`config.mk`:
```
export PLATFORM = asap7
export DESIGN_NAME = stim_seq
export DESIGN_NICKNAME = d
export VERILOG_FILES = /design/src/rtl/stim_seq_pkg.sv /design/src/rtl/stim_seq_mem.sv /design/src/rtl/stim_seq.sv
export SDC_FILE = /design/constraint.sdc
export NUM_CORES = 1
export LEC_CHECK = 0
export ABC_AREA = 1
export BUFFER_PORTS_ARGS = -buffer_cell BUFx2_ASAP7_75t_R
export CAP_MARGIN = 40
export CORE_MARGIN = 1
export CORE_UTILIZATION = 25
export CORNER = TC
export DETAILED_ROUTE_END_ITERATION = 8
export HOLD_SLACK_MARGIN = 5.0
export SETUP_SLACK_MARGIN = 30.0
export SYNTH_ARGS = -nofsm -noshare
export SYNTH_HDL_FRONTEND = slang
export SYNTH_HIERARCHICAL = 1
export SYNTH_MINIMUM_KEEP_SIZE = 0
export SYNTH_SLANG_ARGS = --single-unit
```
`constraint.sdc`:
```
# times in ps, capacitances in fF
create_clock -name clk_p -period 560 [get_ports clk_p]
set_input_delay 28 -clock clk_p [delete_from_list [all_inputs] [get_ports clk_p]]
set_output_delay 28 -clock clk_p [all_outputs]
set_load 5 [all_outputs]
```
`src/rtl/stim_seq_pkg.sv`:
```
// Shared types and constants for the stimulus player / response checker.
package stim_seq_pkg;

    typedef enum logic [1:0] {
        IDLE  = 2'd0,
        RUN   = 2'd1,
        DRAIN = 2'd2,
        DONE  = 2'd3
    } state_t;

    localparam int ERR_W = 16;
    localparam logic [ERR_W-1:0] ERR_MAX = '1;

endpackage

```
`src/rtl/stim_seq_mem.sv`:
```
// Stimulus and expected-response vector stores: one shared write port, two async reads.
// Latency: writes visible the cycle after the strobe; reads are combinational.
module stim_seq_mem #(
    parameter int WIDTH = 8,
    parameter int DEPTH = 16,
    parameter int AW    = $clog2(DEPTH)
) (
    input  logic             clk,
    input  logic             wen,
    input  logic [AW-1:0]    waddr,
    input  logic [WIDTH-1:0] wstim,
    input  logic [WIDTH-1:0] wexp,
    input  logic [AW-1:0]    stim_addr,
    output logic [WIDTH-1:0] stim_rd,
    input  logic [AW-1:0]    exp_addr,
    output logic [WIDTH-1:0] exp_rd
);

    logic [WIDTH-1:0] stim_mem [DEPTH];
    logic [WIDTH-1:0] exp_mem  [DEPTH];

    always_ff @(posedge clk) begin
        if (wen) begin
            stim_mem[waddr] <= wstim;
            exp_mem[waddr]  <= wexp;
        end
    end

    assign stim_rd = stim_mem[stim_addr];
    assign exp_rd  = exp_mem[exp_addr];

endmodule

```
`src/rtl/stim_seq.sv`:
```
// Stimulus player and in-order response checker with outstanding tracking and drain timeout.
// Issue is valid/ready, first word the cycle after start; responses are always accepted.
module stim_seq
    import stim_seq_pkg::*;
#(
    parameter int WIDTH   = 8,
    parameter int DEPTH   = 16,
    parameter int TIMEOUT = 256,
    localparam int AW     = $clog2(DEPTH)
) (
    input  logic             clk_p,
    input  logic             rst_n,
    input  logic             load_en,
    input  logic [AW-1:0]    load_addr,
    input  logic [WIDTH-1:0] load_stim,
    input  logic [WIDTH-1:0] load_exp,
    input  logic [AW:0]      cfg_len,
    input  logic             cfg_loop,
    input  logic             start,
    input  logic             abort,
    output logic [WIDTH-1:0] data_in,
    output logic             in_valid,
    input  logic             in_ready,
    input  logic [WIDTH-1:0] data_out,
    input  logic             out_valid,
    output logic             busy,
    output logic             done,
    output logic             pass,
    output logic             timeout,
    output logic [ERR_W-1:0] err_cnt
);

    localparam int TW = $clog2(TIMEOUT + 1);
    localparam logic [AW:0] ONE   = (AW+1)'(1);
    localparam logic [AW:0] FULL  = (AW+1)'(DEPTH);
    localparam logic [TW-1:0] IDLE_LAST = TW'(TIMEOUT - 1);

    state_t           state, state_nx;
    logic [AW:0]      len_q, outst;
    logic             loop_q;
    logic [AW-1:0]    iss_ptr, cmp_ptr;
    logic [ERR_W-1:0] err_q;
    logic [TW-1:0]    idle_cnt;
    logic             tmo_q;
    logic [WIDTH-1:0] stim_rd, exp_rd;

    logic active, issue, resp, spur, mism, err_inc;
    logic iss_last, cmp_last, tmo_hit, start_go;

    stim_seq_mem #(.WIDTH(WIDTH), .DEPTH(DEPTH), .AW(AW)) u_mem (
        .clk       (clk_p),
        .wen       (load_en && !active),
        .waddr     (load_addr),
        .wstim     (load_stim),
        .wexp      (load_exp),
        .stim_addr (iss_ptr),
        .stim_rd   (stim_rd),
        .exp_addr  (cmp_ptr),
        .exp_rd    (exp_rd)
    );

    assign active   = (state == RUN) || (state == DRAIN);
    assign in_valid = (state == RUN) && (outst < FULL);
    assign data_in  = in_valid ? stim_rd : '0;
    assign issue    = in_valid && in_ready;
    assign resp     = active && out_valid && (outst != '0);
    // Responses with nothing outstanding, or any response once DONE, are spurious.
    assign spur     = out_valid && ((active && outst == '0) || state == DONE);
    assign mism     = resp && (data_out != exp_rd);
    assign err_inc  = spur || mism;
    assign iss_last = ({1'b0, iss_ptr} == len_q - ONE);
    assign cmp_last = ({1'b0, cmp_ptr} == len_q - ONE);
    assign tmo_hit  = (state == DRAIN) && (outst != '0) && !out_valid && (idle_cnt == IDLE_LAST);
    assign start_go = (state == IDLE || state == DONE) && start && !abort;

    always_comb begin
        state_nx = state;
        case (state)
            IDLE: begin
                if (start_go) state_nx = (cfg_len == '0) ? DONE : RUN;
            end
            RUN: begin
                if (abort)                            state_nx = IDLE;
                else if (issue && iss_last && !loop_q) state_nx = DRAIN;
            end
            DRAIN: begin
                if (abort)                     state_nx = IDLE;
                else if (outst == '0 || tmo_hit) state_nx = DONE;
            end
            DONE: begin
                if (abort)         state_nx = IDLE;
                else if (start_go) state_nx = (cfg_len == '0) ? DONE : RUN;
            end
            default: state_nx = IDLE;
        endcase
    end

    always_ff @(posedge clk_p) begin
        if (!rst_n) begin
            state    <= IDLE;
            len_q    <= '0;
            loop_q   <= 1'b0;
            iss_ptr  <= '0;
            cmp_ptr  <= '0;
            outst    <= '0;
            err_q    <= '0;
            idle_cnt <= '0;
            tmo_q    <= 1'b0;
        end else begin
            state <= state_nx;
            if (start_go) begin
                len_q   <= cfg_len;
                loop_q  <= cfg_loop;
                iss_ptr <= '0;
                cmp_ptr <= '0;
                outst   <= '0;
                err_q   <= '0;
                tmo_q   <= 1'b0;
            end else begin
                if (issue) iss_ptr <= iss_last ? '0 : iss_ptr + 1'b1;
                if (resp)  cmp_ptr <= cmp_last ? '0 : cmp_ptr + 1'b1;
                if (issue && !resp)      outst <= outst + ONE;
                else if (!issue && resp) outst <= outst - ONE;
                if (err_inc && err_q != ERR_MAX) err_q <= err_q + 1'b1;
                if (tmo_hit && !abort) tmo_q <= 1'b1;
            end
            if (state != DRAIN || out_valid) idle_cnt <= '0;
            else                             idle_cnt <= idle_cnt + 1'b1;
        end
    end

    assign busy    = active;
    assign done    = (state == DONE);
    assign pass    = done && (err_q == '0) && !tmo_q;
    assign timeout = tmo_q;
    assign err_cnt = err_q;

endmodule

```
**Word-level counts from Yosys, hierarchy flattened**

Memories as Yosys holds them, arrays and structs flattened. A register that Yosys moved wholly into a read port is not among the register bits.
Index checks and enable logic that the tools add are counted.

- Add/subtract/negate cells: 7
- Eq/ne operators: 11
- Bitwise logic cells: 1
- Muxes and demuxes: 19
- Reductions and logical operators: 43
- Magnitude comparators: 1

Operators by type and width:

| operator | number |
|---|---|
| 2-to-1 mux 4 bit | 6 |
| logical AND 1 bit | 21 |
| adder 16 x 1 -> 16 bit, second input constant | 1 |
| zero test 16 bit | 1 |
| inequality test 16 bit, second input constant | 1 |
| 2-to-1 mux 2 bit | 7 |
| equality test 4 x 5 -> 1 bit | 2 |
| zero test 5 bit | 2 |
| 2-to-1 mux 5 bit | 2 |
| subtractor 5 x 1 -> 5 bit, second input constant | 2 |
| adder 9 x 1 -> 9 bit, second input constant | 1 |
| equality test 9 x 8 -> 1 bit, second input constant | 1 |
| adder 4 x 1 -> 4 bit, second input constant | 2 |
| 2-to-1 mux 8 bit | 1 |
| inequality test 8 bit | 1 |
| case mux 2 bit (4 select lines) | 1 |
| zero test 1 bit | 7 |
| logical OR 1 bit | 6 |
| inequality test 3 x 2 -> 1 bit, second input constant | 2 |
| adder 5 x 1 -> 5 bit, second input constant | 1 |
| less-than comparator 5 bit, second input constant | 1 |
| nonzero test 5 bit | 1 |
| equality test 2 bit, second input constant | 2 |
| OR reduction 2 bit | 2 |
| other kinds (7) | 8 |

- Bits in writable memories: 256
- Bits of input ports: 41
- Memories: 2
- Output and inout port bits: 29
- Flip-flop bits (word level): 47
- Word-level logic and storage cells: 93

Memory list:

| name | words | bits a word | rd ports | clocked after Yosys merged registers in | wr ports | RTL line | source |
|---|---|---|---|---|---|---|---|
| u_mem.exp_mem | 16 | 8 | 1 | 1 | 1 | stim_seq_mem.sv:20 | `logic [WIDTH-1:0] exp_mem [DEPTH];` |
| u_mem.stim_mem | 16 | 8 | 1 | 1 | 1 | stim_seq_mem.sv:19 | `logic [WIDTH-1:0] stim_mem [DEPTH];` |

**Logic depth before layout (Yosys ltp)**

Gate-level depths: netlist (run 1).

- Depth in word-level cells: 8
- Mapped depth: 19
- Gate-level depth less buffers: 16

**By module**

The synthesis (run 1) kept the hierarchy.

Modules (own cells, without submodules):

| module | sequential area each (um2) | area an instance (um2) | instances | cells each |
|---|---|---|---|---|
| stim_seq_mem | 74.650 | 186.143 | 1 | 1391 |
| stim_seq | 13.705 | 46.948 | 1 | 386 |

**Worst setup path before layout (run 1)**

OpenSTA, ideal clock, no wires.

- Path kind: register -> register
- Start point: register cmp_ptr[0] (netlist name)
- End point: register err_q[12] (netlist: err_cnt[12])
- Setup slack: 118.2 ps
- Buffers on the path: 3
- Data arrival time: 420.5 ps
- Library setup time: 21.3 ps
- Stages on the path, launching flop included: 19
- Period minus slack after synthesis: 441.8 ps
- Data required time: 538.7 ps
- Path through: DFFHQNx1 > INVx1 > BUFx3 > INVx2 > BUFx3 > AOI21x1 > OAI21x1 > AOI21x1 > NAND2x1 > NAND2x1 > XNOR2x2 > NAND2x1 > NOR2x1 > NAND2x1 > OAI21x1 > AOI21x1 > BUFx6f > NAND2x1 > AOI21x1

RTL lines:

| element | RTL line | source |
|---|---|---|
| end signal: assignment | stim_seq.sv:124 | `if (err_inc && err_q != ERR_MAX) err_q <= err_q + 1'b1;` |
| end: declaration | stim_seq.sv:42 | `logic [ERR_W-1:0] err_q;` |

==> key figures, run 1 <==
Outcome
  • Outcome: completed

Timing
  • Post-route minimum period: 511 ps
  • Final hold slack: 8.80 ps
  • RSZ-0062 raised after global routing: no
  • Max Clock Skew: 9.91 ps
  • Endpoints failing setup: 0
  • Fin crit share: 91.2%
  • Tightest Pin Transition: 203 ps
  • PnR worst setup slack: 49.3 ps
  • Setup TNS: 0 ps
  • Fin. Hold Viols: 0
  • Fmax: 1960 MHz
  • Relative slew margins: 36.7%
  • Slew Limit Fails: 0

Detailed routing
  • Final antenna-violating net count: 0
  • WL per Instance: 2.43 um
  • Wl on M2: 2400 um
  • DRT iter0 DRCs: 178
  • Via count: 15,169
  • Routed WL: 5180 um
  • M3 Routed Length: 2340 um
  • # DRC: 0
  • Pre-antenna DRT Iters: 4
  • WL M4: 367 um
  • Avg Vias per Cell: 7.10

Worst setup path
  • Critical path arrival: 580 ps
  • Startpoint type of the worst setup path: register
  • CP required: 629 ps
  • Cell chain of the critical path: INVx2, INVx4, BUFx6f, NOR2x1, OAI21x1, AOI21x1, NAND2x1, NAND2x1, XOR2x2, NOR2x1, NAND3x1, OAI21x1, AOI21x1, BUFx3, NAND2x1, AOI21x1
  • FF-to-FF Start: cmp_ptr[0]
  • Crit path max fanout: 25
  • Crit path capture type: register
  • Reg2reg path depth: 16
  • Setup crit end: err_cnt[2]
  • Critical R2R Capture: err_cnt[2]
  • Kind of critical path: register to register
  • Critical Path Max Stage Delay: 74 ps
  • Slowest stage cell, crit path: DFFHQNx1
  • Critical path startpoint: cmp_ptr[0]
  • Worst R2R Setup Slack: 49 ps

Placement
  • DP Worst Slack: 56.8 ps
  • GPL Wtd Cong: 0.540
  • I/O Buffers: 69
  • Placement Cell Area: 237 um2
  • Detail Placement HPWL: 3280 um

Global routing
  • GRT Total Usage: 5.78%
  • Largest net degree at the start of global routing: 65
  • Via count of the first global-routing pass: 13,880
  • Residual overflow from global routing: 0
  • First-pass GRT wire length: 7900 um

Synth
  • Synthesized flop and latch total: 303
  • Asr flop ratio synth: 0%
  • Ys Warns: 33
  • Share of the yosys chip area belonging to registers: 37.9%
  • Average size of a mapped cell: 0.131 um2
  • Cell variety after synth: 42
  • Post-synth top area cell: DFFHQNx1
  • Syn nets: 1,819
  • Top post-synthesis cells by count: NAND2x1 (417), DFFHQNx1 (303), OA21x2 (258)
  • Top cells by area, synth: DFFHQNx1 (38%), NAND2x1 (16%), OA21x2 (11%), AOI21x1 (10%), OAI21x1 (3.8%)
  • Synth Instances: 1,777
  • Cell area after synthesis: 233 um2
  • Ys flop type: DFFHQNx1
  • Top cell type's share of synthesized area: 37.9%
  • Most numerous cell in the Yosys netlist: NAND2x1

Clock tree
  • Total clock sinks: 303
  • H-tree levels: 1
  • CTS tree: built
  • Post-CTS setup buffer count: 0
  • CTS Buf Count: 18
  • Clock Tree Buf Depth: 3
  • Root buffer cell: BUFx8
  • Worst-path clk slew: 17 ps
  • Clock latency on the worst-skew pair: 90 ps

Die
  • Die width: 32.5 um
  • Starting Density: 25.3%
  • # IOs: 70
  • Area of the die: 1060 um2
  • Core region area: 921 um2
  • Num rows: 112
  • Die H: 32.5 um

Final layout
  • # fillers: 3,876
  • Core Util, Final: 27.1%
  • Final instance area: 250 um2
  • Ant diodes: 0
  • Layout Nets: 1,885
  • P&R area growth vs syn: 7.19%
  • Share of layout cells above drive strength 1: 31.5%

Worst hold path
  • Hold Crit Class: primary input to register

Power and ir drop
  • Worst IR drop on VDD: 2740 uV
  • Leak: 218 nW
  • Cell Pwr Density: 7540 nW/um2

Job
  • Total of max-cap violations: 0
[flip-flops by register name (all words and copies together), names as in the netlist]
signal,flops
u_mem/stim_mem,128
loop_q,1
u_mem/exp_mem,128
err_cnt,16
outst,5
len_q,5
cmp_ptr,4
timeout,1
state,2
idle_cnt,9
iss_ptr,4
[repair_timing]
item,4_1_cts,5_1_grt
gates resized for setup,0,1
hold buffers,78,0
setup endpoints to repair,0,8
hold endpoints to repair,267,0
[critical path, delay by kind of cell (launching register included)]
family,cells,cell delay [ps]
compound gates,5,108
xor+xnor,1,37
buf+inv,4,141
flops,1,74
simple gates,6,105
[final cells by class]
cell class	count	area, um2	share of cell area, %
repair buffers	171	14.0	5.60
flip-flops and latches	303	88.4	35.4
inverters	100	4.83	1.93
clock buffers	28	6.98	2.80
multi-input cells	1249	127	50.8
well taps	281	8.19	3.28
clock inverters	4	0.612	0.245
[routing by layer]
layer / up-vias / track usage [%] / part of all wire (%)
M7: - / 0 / 0
M6: 0 / 0 / 0
M5: 0 / 0.601 / 1.4
M4: 50 / 1.17 / 7.1
M3: 616 / 11.0 / 45
M2: 8580 / 15.3 / 46
M1: 5923 / - / -
[power by group]
group          internal [W]  switching, W  total, W
logic              0.000248      0.000183  0.000431
registers          0.000850      0.000101  0.000952
clock network      0.000262      0.000238  0.000500
[placed cells by master, fill, tap and decap left out, types with 2 or more instances in the layout]
cell,count
OA21x2,258
INVx3,5
AO21x1,55
NAND3x1,4
AND2x2,37
DFFHQNx1,303
NAND2x1,417
INVx4,2
OA211x2,2
XNOR2x2,4
AND3x1,35
BUFx16f,16
NAND2x2,13
OR2x2,2
BUFx8,3
NOR2x1,78
BUFx3,14
INVx2,17
NOR2x2,4
OAI21x1,75
AOI21x1,209
BUFx24,3
BUFx2,150
OR3x1,3
NOR3x1,6
BUFx6f,8
AND3x4,3
AO21x2,3
BUFx4f,4
XOR2x2,28
INVx1,77
AND4x1,3
[per-stage QoR]
stage / total power (W) / std cells
after floorplan: 0.00135 / 1777
after global placement: 0.00139 / 2024
after detailed placement: 0.00139 / 2026
after CTS: 0.00189 / 2136
after global routing: 0.00193 / 2136
final: 0.00188 / 2136
[cell families (layout without fill, tap and decap cells)]
group | Yosys count | count (layout) | share of synthesized area, %
and+or+nand+nor | 609 | 609 | 24.0
AOI/OAI and AO/OA | 606 | 606 | 28.1
DFF | 303 | 303 | 37.9
buffers and inverters | 225 | 303 | 7.66
xor gates and xnor gates | 32 | 32 | 2.20
adders and majority gates | 2 | 2 | 0.144
[worst min-delay path by stage]
stage / from / endpoint / depth (start not counted)
6_report: load_stim[0] / u_mem/stim_mem[7][0] / 3
5_1_grt: load_stim[0] / u_mem/stim_mem[6][0] / 3
4_1_cts: load_stim[0] / u_mem/stim_mem[7][0] / 3
3_5_place_dp: cfg_len[0] / len_q[0] / 2
3_3_place_gp: cfg_len[3] / len_q[3] / 2
2_1_floorplan: load_exp[7] / u_mem/exp_mem[0][7] / 1
Note: power is estimated with default switching activity, not from simulation.
==> run 2: changes to the inputs <==
- ABC_AREA: 1 -> not set
==> key figures, run 2 <==
Power and ir drop
  • Switch Pwr: 0.000500 W (-4.2%)
  • Cell Pwr Density: 8010 nW/um2 (+6.3%)
  • Leak: 204 nW (-6.2%)
  • Sequential share of power: 52.2% (+1.7 points)
  • Clk pwr share: 26.2% (-0.3 points)
  • Internal power: 0.00138 W (+1.6%)
  • Sw Share: 26.6% (-1.2 points)
  • Combinational power share: 21.6% (-1.3 points)
  • Worst IR drop on VDD: 2650 uV (-3.2%)

Global routing
  • Via count of the first global-routing pass: 13,323 (-4.0%)
  • GRT Total Usage: 5.52% (-0.26 points)
  • First-pass GRT wire length: 7200 um (-8.8%)
  • Largest net degree at the start of global routing: 63 (-3.1%)
  • Residual overflow from global routing: 0 (unchanged)

Timing
  • RSZ-0062 raised after global routing: no
  • Relative slew margins: 28.8% (-7.9 points)
  • Fmax: 1990 MHz (+1.7%)
  • Fin crit share: 89.7% (-1.5 points)
  • Setup TNS: 0 ps (unchanged)
  • Endpoints failing setup: 0 (unchanged)
  • Fin. Hold Viols: 0 (unchanged)
  • Max Clock Skew: 9.55 ps (-0.355 ps)
  • Tightest Pin Transition: 228 ps (+25.4 ps)
  • Post-route minimum period: 502 ps (-8.31 ps)
  • Slew Limit Fails: 0 (unchanged)

Clock tree
  • CTS Buf Count: 17 (-1)
  • Post-CTS setup buffer count: 0 (unchanged)
  • Worst-path clk slew: 19 ps (+2 ps)
  • Clock Tree Buf Depth: 3 (unchanged)
  • H-tree levels: 1 (unchanged)
  • Root buffer cell: BUFx8
  • CTS tree: built
  • Total clock sinks: 303 (unchanged)
  • Clock latency on the worst-skew pair: 89 ps (about the same)

Worst setup path
  • Crit path max fanout: 48 (+92%)
  • Critical path arrival: 576 ps (-4 ps)
  • CP required: 634 ps (+5 ps)
  • Crit path capture type: register
  • Startpoint type of the worst setup path: register
  • Kind of critical path: register to register

Die
  • Num rows: 109 (-2.7%)
  • Area of the die: 1000 um2 (-5.6%)
  • Starting Density: 25.2% (-0.084 points)
  • # IOs: 70 (unchanged)
  • Core region area: 869 um2 (-5.6%)
  • Die H: 31.6 um (-2.8%)
  • Die width: 31.6 um (-2.8%)

Placement
  • I/O Buffers: 69 (unchanged)
  • Cells after DPL: 1,937 (-4.4%)
  • Detail Placement HPWL: 3020 um (-7.9%)
  • GPL Wtd Cong: 0.553 (+2.4%)

Detailed routing
  • WL per Instance: 2.33 um (-3.8%)
  • Wl on M2: 2070 um (-14%)
  • Pre-antenna DRT Iters: 4 (unchanged)
  • # DRC: 0 (unchanged)
  • Avg Vias per Cell: 7.37 (+3.8%)
  • Uppermost layer routed: M7
  • Final antenna-violating net count: 0 (unchanged)
  • Via count: 14,978 (-1.3%)
  • WL M4: 403 um (+9.8%)
  • Routed WL: 4740 um (-8.5%)
  • M3 Routed Length: 2180 um (-7.0%)
  • DRT iter0 DRCs: 453 (+150%)

Synth
  • Cell variety after synth: 45 (+7.1%)
  • Syn nets: 1,746 (-4.0%)
  • Post-synthesis compound-gate area fraction: 24.1% (-4.0 points)
  • Cell area after synthesis: 219 um2 (-5.9%)
  • Adder-cell share of the synthesized area: 0.153% (+0.0091 points)
  • Synth Instances: 1,704 (-4.1%)
  • Ys Warns: 33 (unchanged)
  • Simple-gate share of the synthesized area: 24.3% (+0.37 points)
  • Ys flop type: DFFHQNx1
  • Post-synth top area cell: DFFHQNx1
  • Top post-synthesis cells by count: NAND2x1 (314), DFFHQNx1 (303), INVx1 (176)
  • Average size of a mapped cell: 0.129 um2 (-1.9%)
  • Top cells by area, synth: DFFHQNx1 (40%), NAND2x1 (13%), OA211x2 (7.9%), OA21x2 (7.9%), AO21x1 (4.5%)
  • Top cell type's share of synthesized area: 40.3% (+2.4 points)
  • Synthesized flop and latch total: 303 (unchanged)
  • Share of the yosys chip area belonging to registers: 40.3% (+2.4 points)
  • Asr flop ratio synth: 0% (unchanged)
  • Most numerous cell in the Yosys netlist: NAND2x1
  • XOR/XNOR Fraction of Synth Area: 1.91% (-0.29 points)
  • Largest family of logic cells by synthesized area: simple AND/OR/NAND/NOR gates

Final layout
  • # fillers: 3,699 (-4.6%)
  • Share of layout cells above drive strength 1: 35.8% (+4.3 points)
  • Commonest non-fill, non-tap cell in the layout: NAND2x1
  • P&R area growth vs syn: 7.11% (about the same)
  • Ant diodes: 0 (unchanged)
  • Commonest non-fill, non-tap cells in the layout: NAND2x1 (314), DFFHQNx1 (303), INVx1 (174)
  • Finished Layout Cells: 2,032 (-4.9%)
  • Layout Nets: 1,790 (-5.0%)

Worst hold path
  • Hold Crit Class: primary input to register

Job
  • Total of max-cap violations: 0 (unchanged)

Outcome
  • Outcome: completed
-- run 2: changes by cell type in the layout (fill, tap and decap cells not counted), moves of 26 or more --
cell | before | now
OAI21x1 | 75 | 5
NOR2x1 | 78 | 104
OA33x2 | 0 | 32
OA211x2 | 2 | 149
AOI21x1 | 209 | 9
NAND2x1 | 417 | 314
OA21x2 | 258 | 169
INVx1 | 77 | 174
AO21x1 | 55 | 114
-- run 2: area by class of cell --
type / count / area [um2] / area share [%]
sequential: 303 / 88.4 / 37.6
clock buffer: 22 / 6.37 / 2.71
multi-input combinational: 1095 / 111 / 47.1
tap: 273 / 7.96 / 3.39
inverter: 178 / 7.89 / 3.36
timing repair buffer: 153 / 12.0 / 5.12
clock inverter: 8 / 1.55 / 0.658
-- run 2: power by group through the flow --
stage | Combinational (W) | Clock [W] | Sequential [W]
after CTS | 0.000406 | 0.000498 | 0.000984
after detailed placement | 0.000395 | 0 | 0.00101
final | 0.000407 | 0.000493 | 0.000982
after floorplan | 0.000368 | 0 | 0.000993
after global routing | 0.000426 | 0.000516 | 0.000990
after global placement | 0.000392 | 0 | 0.00101
-- run 2: metal layers --
metal	GRT usage (%)	vias to the layer above
M7	0	-
M5	0.763	2
M3	10.8	779
M1	-	5816
M6	0	2
M2	13.9	8326
M4	1.31	53
-- run 2: worst paths after layout --
path / from / to / slack, ps / depth (start not counted)
setup / recovery: cmp_ptr[1] / err_cnt[4] / 58 / 11
hold / removal: load_exp[5] / u_mem/exp_mem[15][5] / 7 / 3
setup reg to reg: cmp_ptr[1] / err_cnt[4] / 58 / 11
hold reg to reg: err_cnt[2] / err_cnt[2] / 61 / 1
-- run 2: repair_timing --
| action | 4_1_cts | 5_1_grt |
|---|---|---|
| endpoints found under the hold margin | 269 | 9 |
| resized for setup | 0 | 0 |
| hold buffers | 64 | 1 |
| endpoints found under the setup margin | 0 | 0 |
-- run 2: cell families after synthesis --
family / Yosys count
AO/OA/AOI/OAI: 489
adder cells (fa/ha/maj): 2
flip-flops: 303
XOR/XNOR: 26
buffers and inverters: 306
AND/OR/NAND/NOR: 578
-- run 2: critical path, cell delays in order (launching register included) --
cell and delay (ps):
DFFHQNx1 70, INVx3 43, BUFx10 50, NAND2x1 13, OA211x2 36, OA33x2 41
AND2x2 24, XOR2x2 27, OR4x1 42, OR3x2 65, NAND3x2 30, AND3x2 31
-- run 2: through the flow --
| step | area, um2 | power [W] | worst slack (ps) | hold slack, ps | utilization [%] |
|---|---|---|---|---|---|
| final | 235 | 0.00188 | 57.6 | 6.79 | 27.0 |
| after global routing | 235 | 0.00193 | 45.6 | 5.66 | 27.0 |
| after detailed placement | 222 | 0.00140 | 66.9 | 59.9 | 25.6 |
| after global placement | 222 | 0.00140 | 72.5 | 59.6 | 25.6 |
| after CTS | 235 | 0.00189 | 59.3 | 5.00 | 27.0 |
| after floorplan | 219 | 0.00136 | 103 | 36.2 | - |
==> run 3: changes to the inputs <==
- PLACE_DENSITY: not set -> 0.43
==> key figures, run 3 (synthesis results as in run 2) <==
Global routing
  • Via count of the first global-routing pass: 12,857 (-3.5%)
  • Largest net degree at the start of global routing: 82 (+30%)
  • Residual overflow from global routing: 0 (unchanged)
  • First-pass GRT wire length: 7630 um (+6.0%)
  • GRT Total Usage: 6.04% (+0.52 points)

Job
  • Total of max-cap violations: 0 (unchanged)

Worst setup path
  • Cell chain of the critical path: INVx3, BUFx24, NAND2x1, OA211x2, OA33x2, AND2x2, XOR2x2, OR3x1, OR3x2, AO21x1, OA211x2
  • Most frequent CP cell: OA211x2
  • CP Buf/Inv Count: 2 (unchanged)
  • Crit path max fanout: 51 (+6.3%)
  • Kind of critical path: register to register
  • CP required: 645 ps (+11 ps)
  • Crit path capture type: register
  • Startpoint type of the worst setup path: register
  • Critical path arrival: 599 ps (+22 ps)
  • Crit path max-delay family: compound AO/OA/AOI/OAI gates
  • Critical Path Max Stage Delay: 71 ps (about the same)
  • Slowest stage cell, crit path: DFFHQNx1

Timing
  • Relative slew margins: 25.2% (-3.6 points)
  • Post-route minimum period: 514 ps (+11.4 ps)
  • Fin crit share: 91.7% (+2.0 points)
  • Slew Limit Fails: 0 (unchanged)
  • Endpoints failing setup: 0 (unchanged)
  • Tightest Pin Transition: 239 ps (+11.4 ps)
  • Fin. Hold Viols: 0 (unchanged)
  • PnR worst setup slack: 46.2 ps (-11.4 ps)
  • Max Clock Skew: 9.16 ps (-0.397 ps)
  • Fmax: 1950 MHz (-2.2%)
  • Setup TNS: 0 ps (unchanged)
  • RSZ-0062 raised after global routing: no

Power and ir drop
  • Worst IR drop on VDD: 3040 uV (+15%)
  • Cell Pwr Density: 8090 nW/um2 (+0.99%)
  • Leak: 206 nW (+0.59%)

Final layout
  • Ant diodes: 0 (unchanged)
  • Share of layout cells above drive strength 1: 35.8% (unchanged)
  • Layout Nets: 1,790 (unchanged)
  • # fillers: 3,873 (+4.7%)
  • Commonest non-fill, non-tap cell in the layout: NAND2x1
  • P&R area growth vs syn: 7.03% (about the same)
  • Commonest non-fill, non-tap cells in the layout: NAND2x1 (314), DFFHQNx1 (303), INVx1 (174)

Placement
  • I/O Buffers: 69 (unchanged)
  • Detail Placement HPWL: 3240 um (+7.4%)
  • GPL Wtd Cong: 0.539 (-2.7%)
  • DP Worst Slack: 57.5 ps (-9.42 ps)

Clock tree
  • CTS Buf Count: 19 (+2)
  • Post-CTS setup buffer count: 0 (unchanged)
  • Total clock sinks: 303 (unchanged)
  • CTS resizes: 0 (unchanged)
  • Root buffer cell: BUFx8
  • H-tree levels: 1 (unchanged)
  • CTS Hold Buffers Added: 61 (-4.7%)
  • Clock Tree Buf Depth: 3 (unchanged)
  • Worst-path clk slew: 17 ps (-2 ps)
  • CTS tree: built
  • Clock latency on the worst-skew pair: 91 ps (about the same)

Detailed routing
  • Wl on M2: 2340 um (+13%)
  • WL per Instance: 2.55 um (+9.2%)
  • M3 Routed Length: 2470 um (+14%)
  • DRT iter0 DRCs: 380 (-16%)
  • Final antenna-violating net count: 0 (unchanged)
  • Via count: 14,639 (-2.3%)
  • WL M4: 244 um (-39%)
  • # DRC: 0 (unchanged)
  • Avg Vias per Cell: 7.20 (-2.3%)
  • Routed WL: 5180 um (+9.2%)
  • Pre-antenna DRT Iters: 4 (unchanged)

Die
  • # IOs: 70 (unchanged)
  • Starting Density: 25.2% (unchanged)
  • Core region area: 869 um2 (unchanged)
  • Area of the die: 1000 um2 (unchanged)
  • Die H: 31.6 um (unchanged)
  • Die width: 31.6 um (unchanged)
  • Num rows: 109 (unchanged)

Worst hold path
  • Hold Crit Class: primary input to register

Outcome
  • Outcome: completed
-- run 3: worst reg2reg max path, stage delays in order, from the launching register on --
cell and delay (ps):
DFFHQNx1 71, INVx3 46, BUFx24 51, NAND2x1 39, OA211x2 38, OA33x2 41, AND2x2 22, XOR2x2 28
OR3x1 39, OR3x2 65, AO21x1 36, OA211x2 34
-- run 3: worst paths after layout --
path / start / endpoint / slack (ps) / depth (start not counted)
worst max-delay path: cmp_ptr[1] / err_cnt[10] / 46 / 11
worst min-delay path: load_exp[0] / u_mem/exp_mem[6][0] / 11 / 4
worst max register to register: cmp_ptr[1] / err_cnt[10] / 46 / 11
worst min register to register: timeout / timeout / 60 / 1
-- run 3: area by class of cell --
type	instances	area, um2	share of cell area, %
multi-input cells	1095	111	47.2
clock inverters	3	0.321	0.137
well taps	273	7.96	3.39
clock buffers	29	7.32	3.12
repair buffers	151	12.1	5.17
flip-flops and latches	303	88.4	37.6
inverters	178	7.89	3.36
-- run 3: layer usage --
metal  vias to the layer above  share of wire, %  global-route usage (%)
M1                        5815                 -                       -
M2                        8229                45                    14.8
M3                         522                48                    12.4
M4                          71               4.7                    1.05
M5                           2               2.3                   0.966
M6                           0                 0                       0
M7                           -                 0                       0
-- run 3: where the power goes --
part	leakage, nW	switching [W]	internal [W]	total [W]
Combinational	126	0.000149	0.000256	0.000406
Clock	11.6	0.000237	0.000273	0.000510
Sequential	68.4	0.000109	0.000874	0.000984
Total	206	0.000496	0.00140	0.00190
-- run 3: stage by stage --
step	total power, W	std cells	area, um2	util (%)	hold slack, ps
after floorplan	0.00136	1704	219	-	36.2
after global placement	0.00140	1938	222	25.6	60.3
after detailed placement	0.00140	1938	222	25.6	60.3
after CTS	0.00191	2031	235	27.0	8.35
after global routing	0.00196	2032	235	27.0	6.52
final	0.00190	2032	235	27.0	10.6
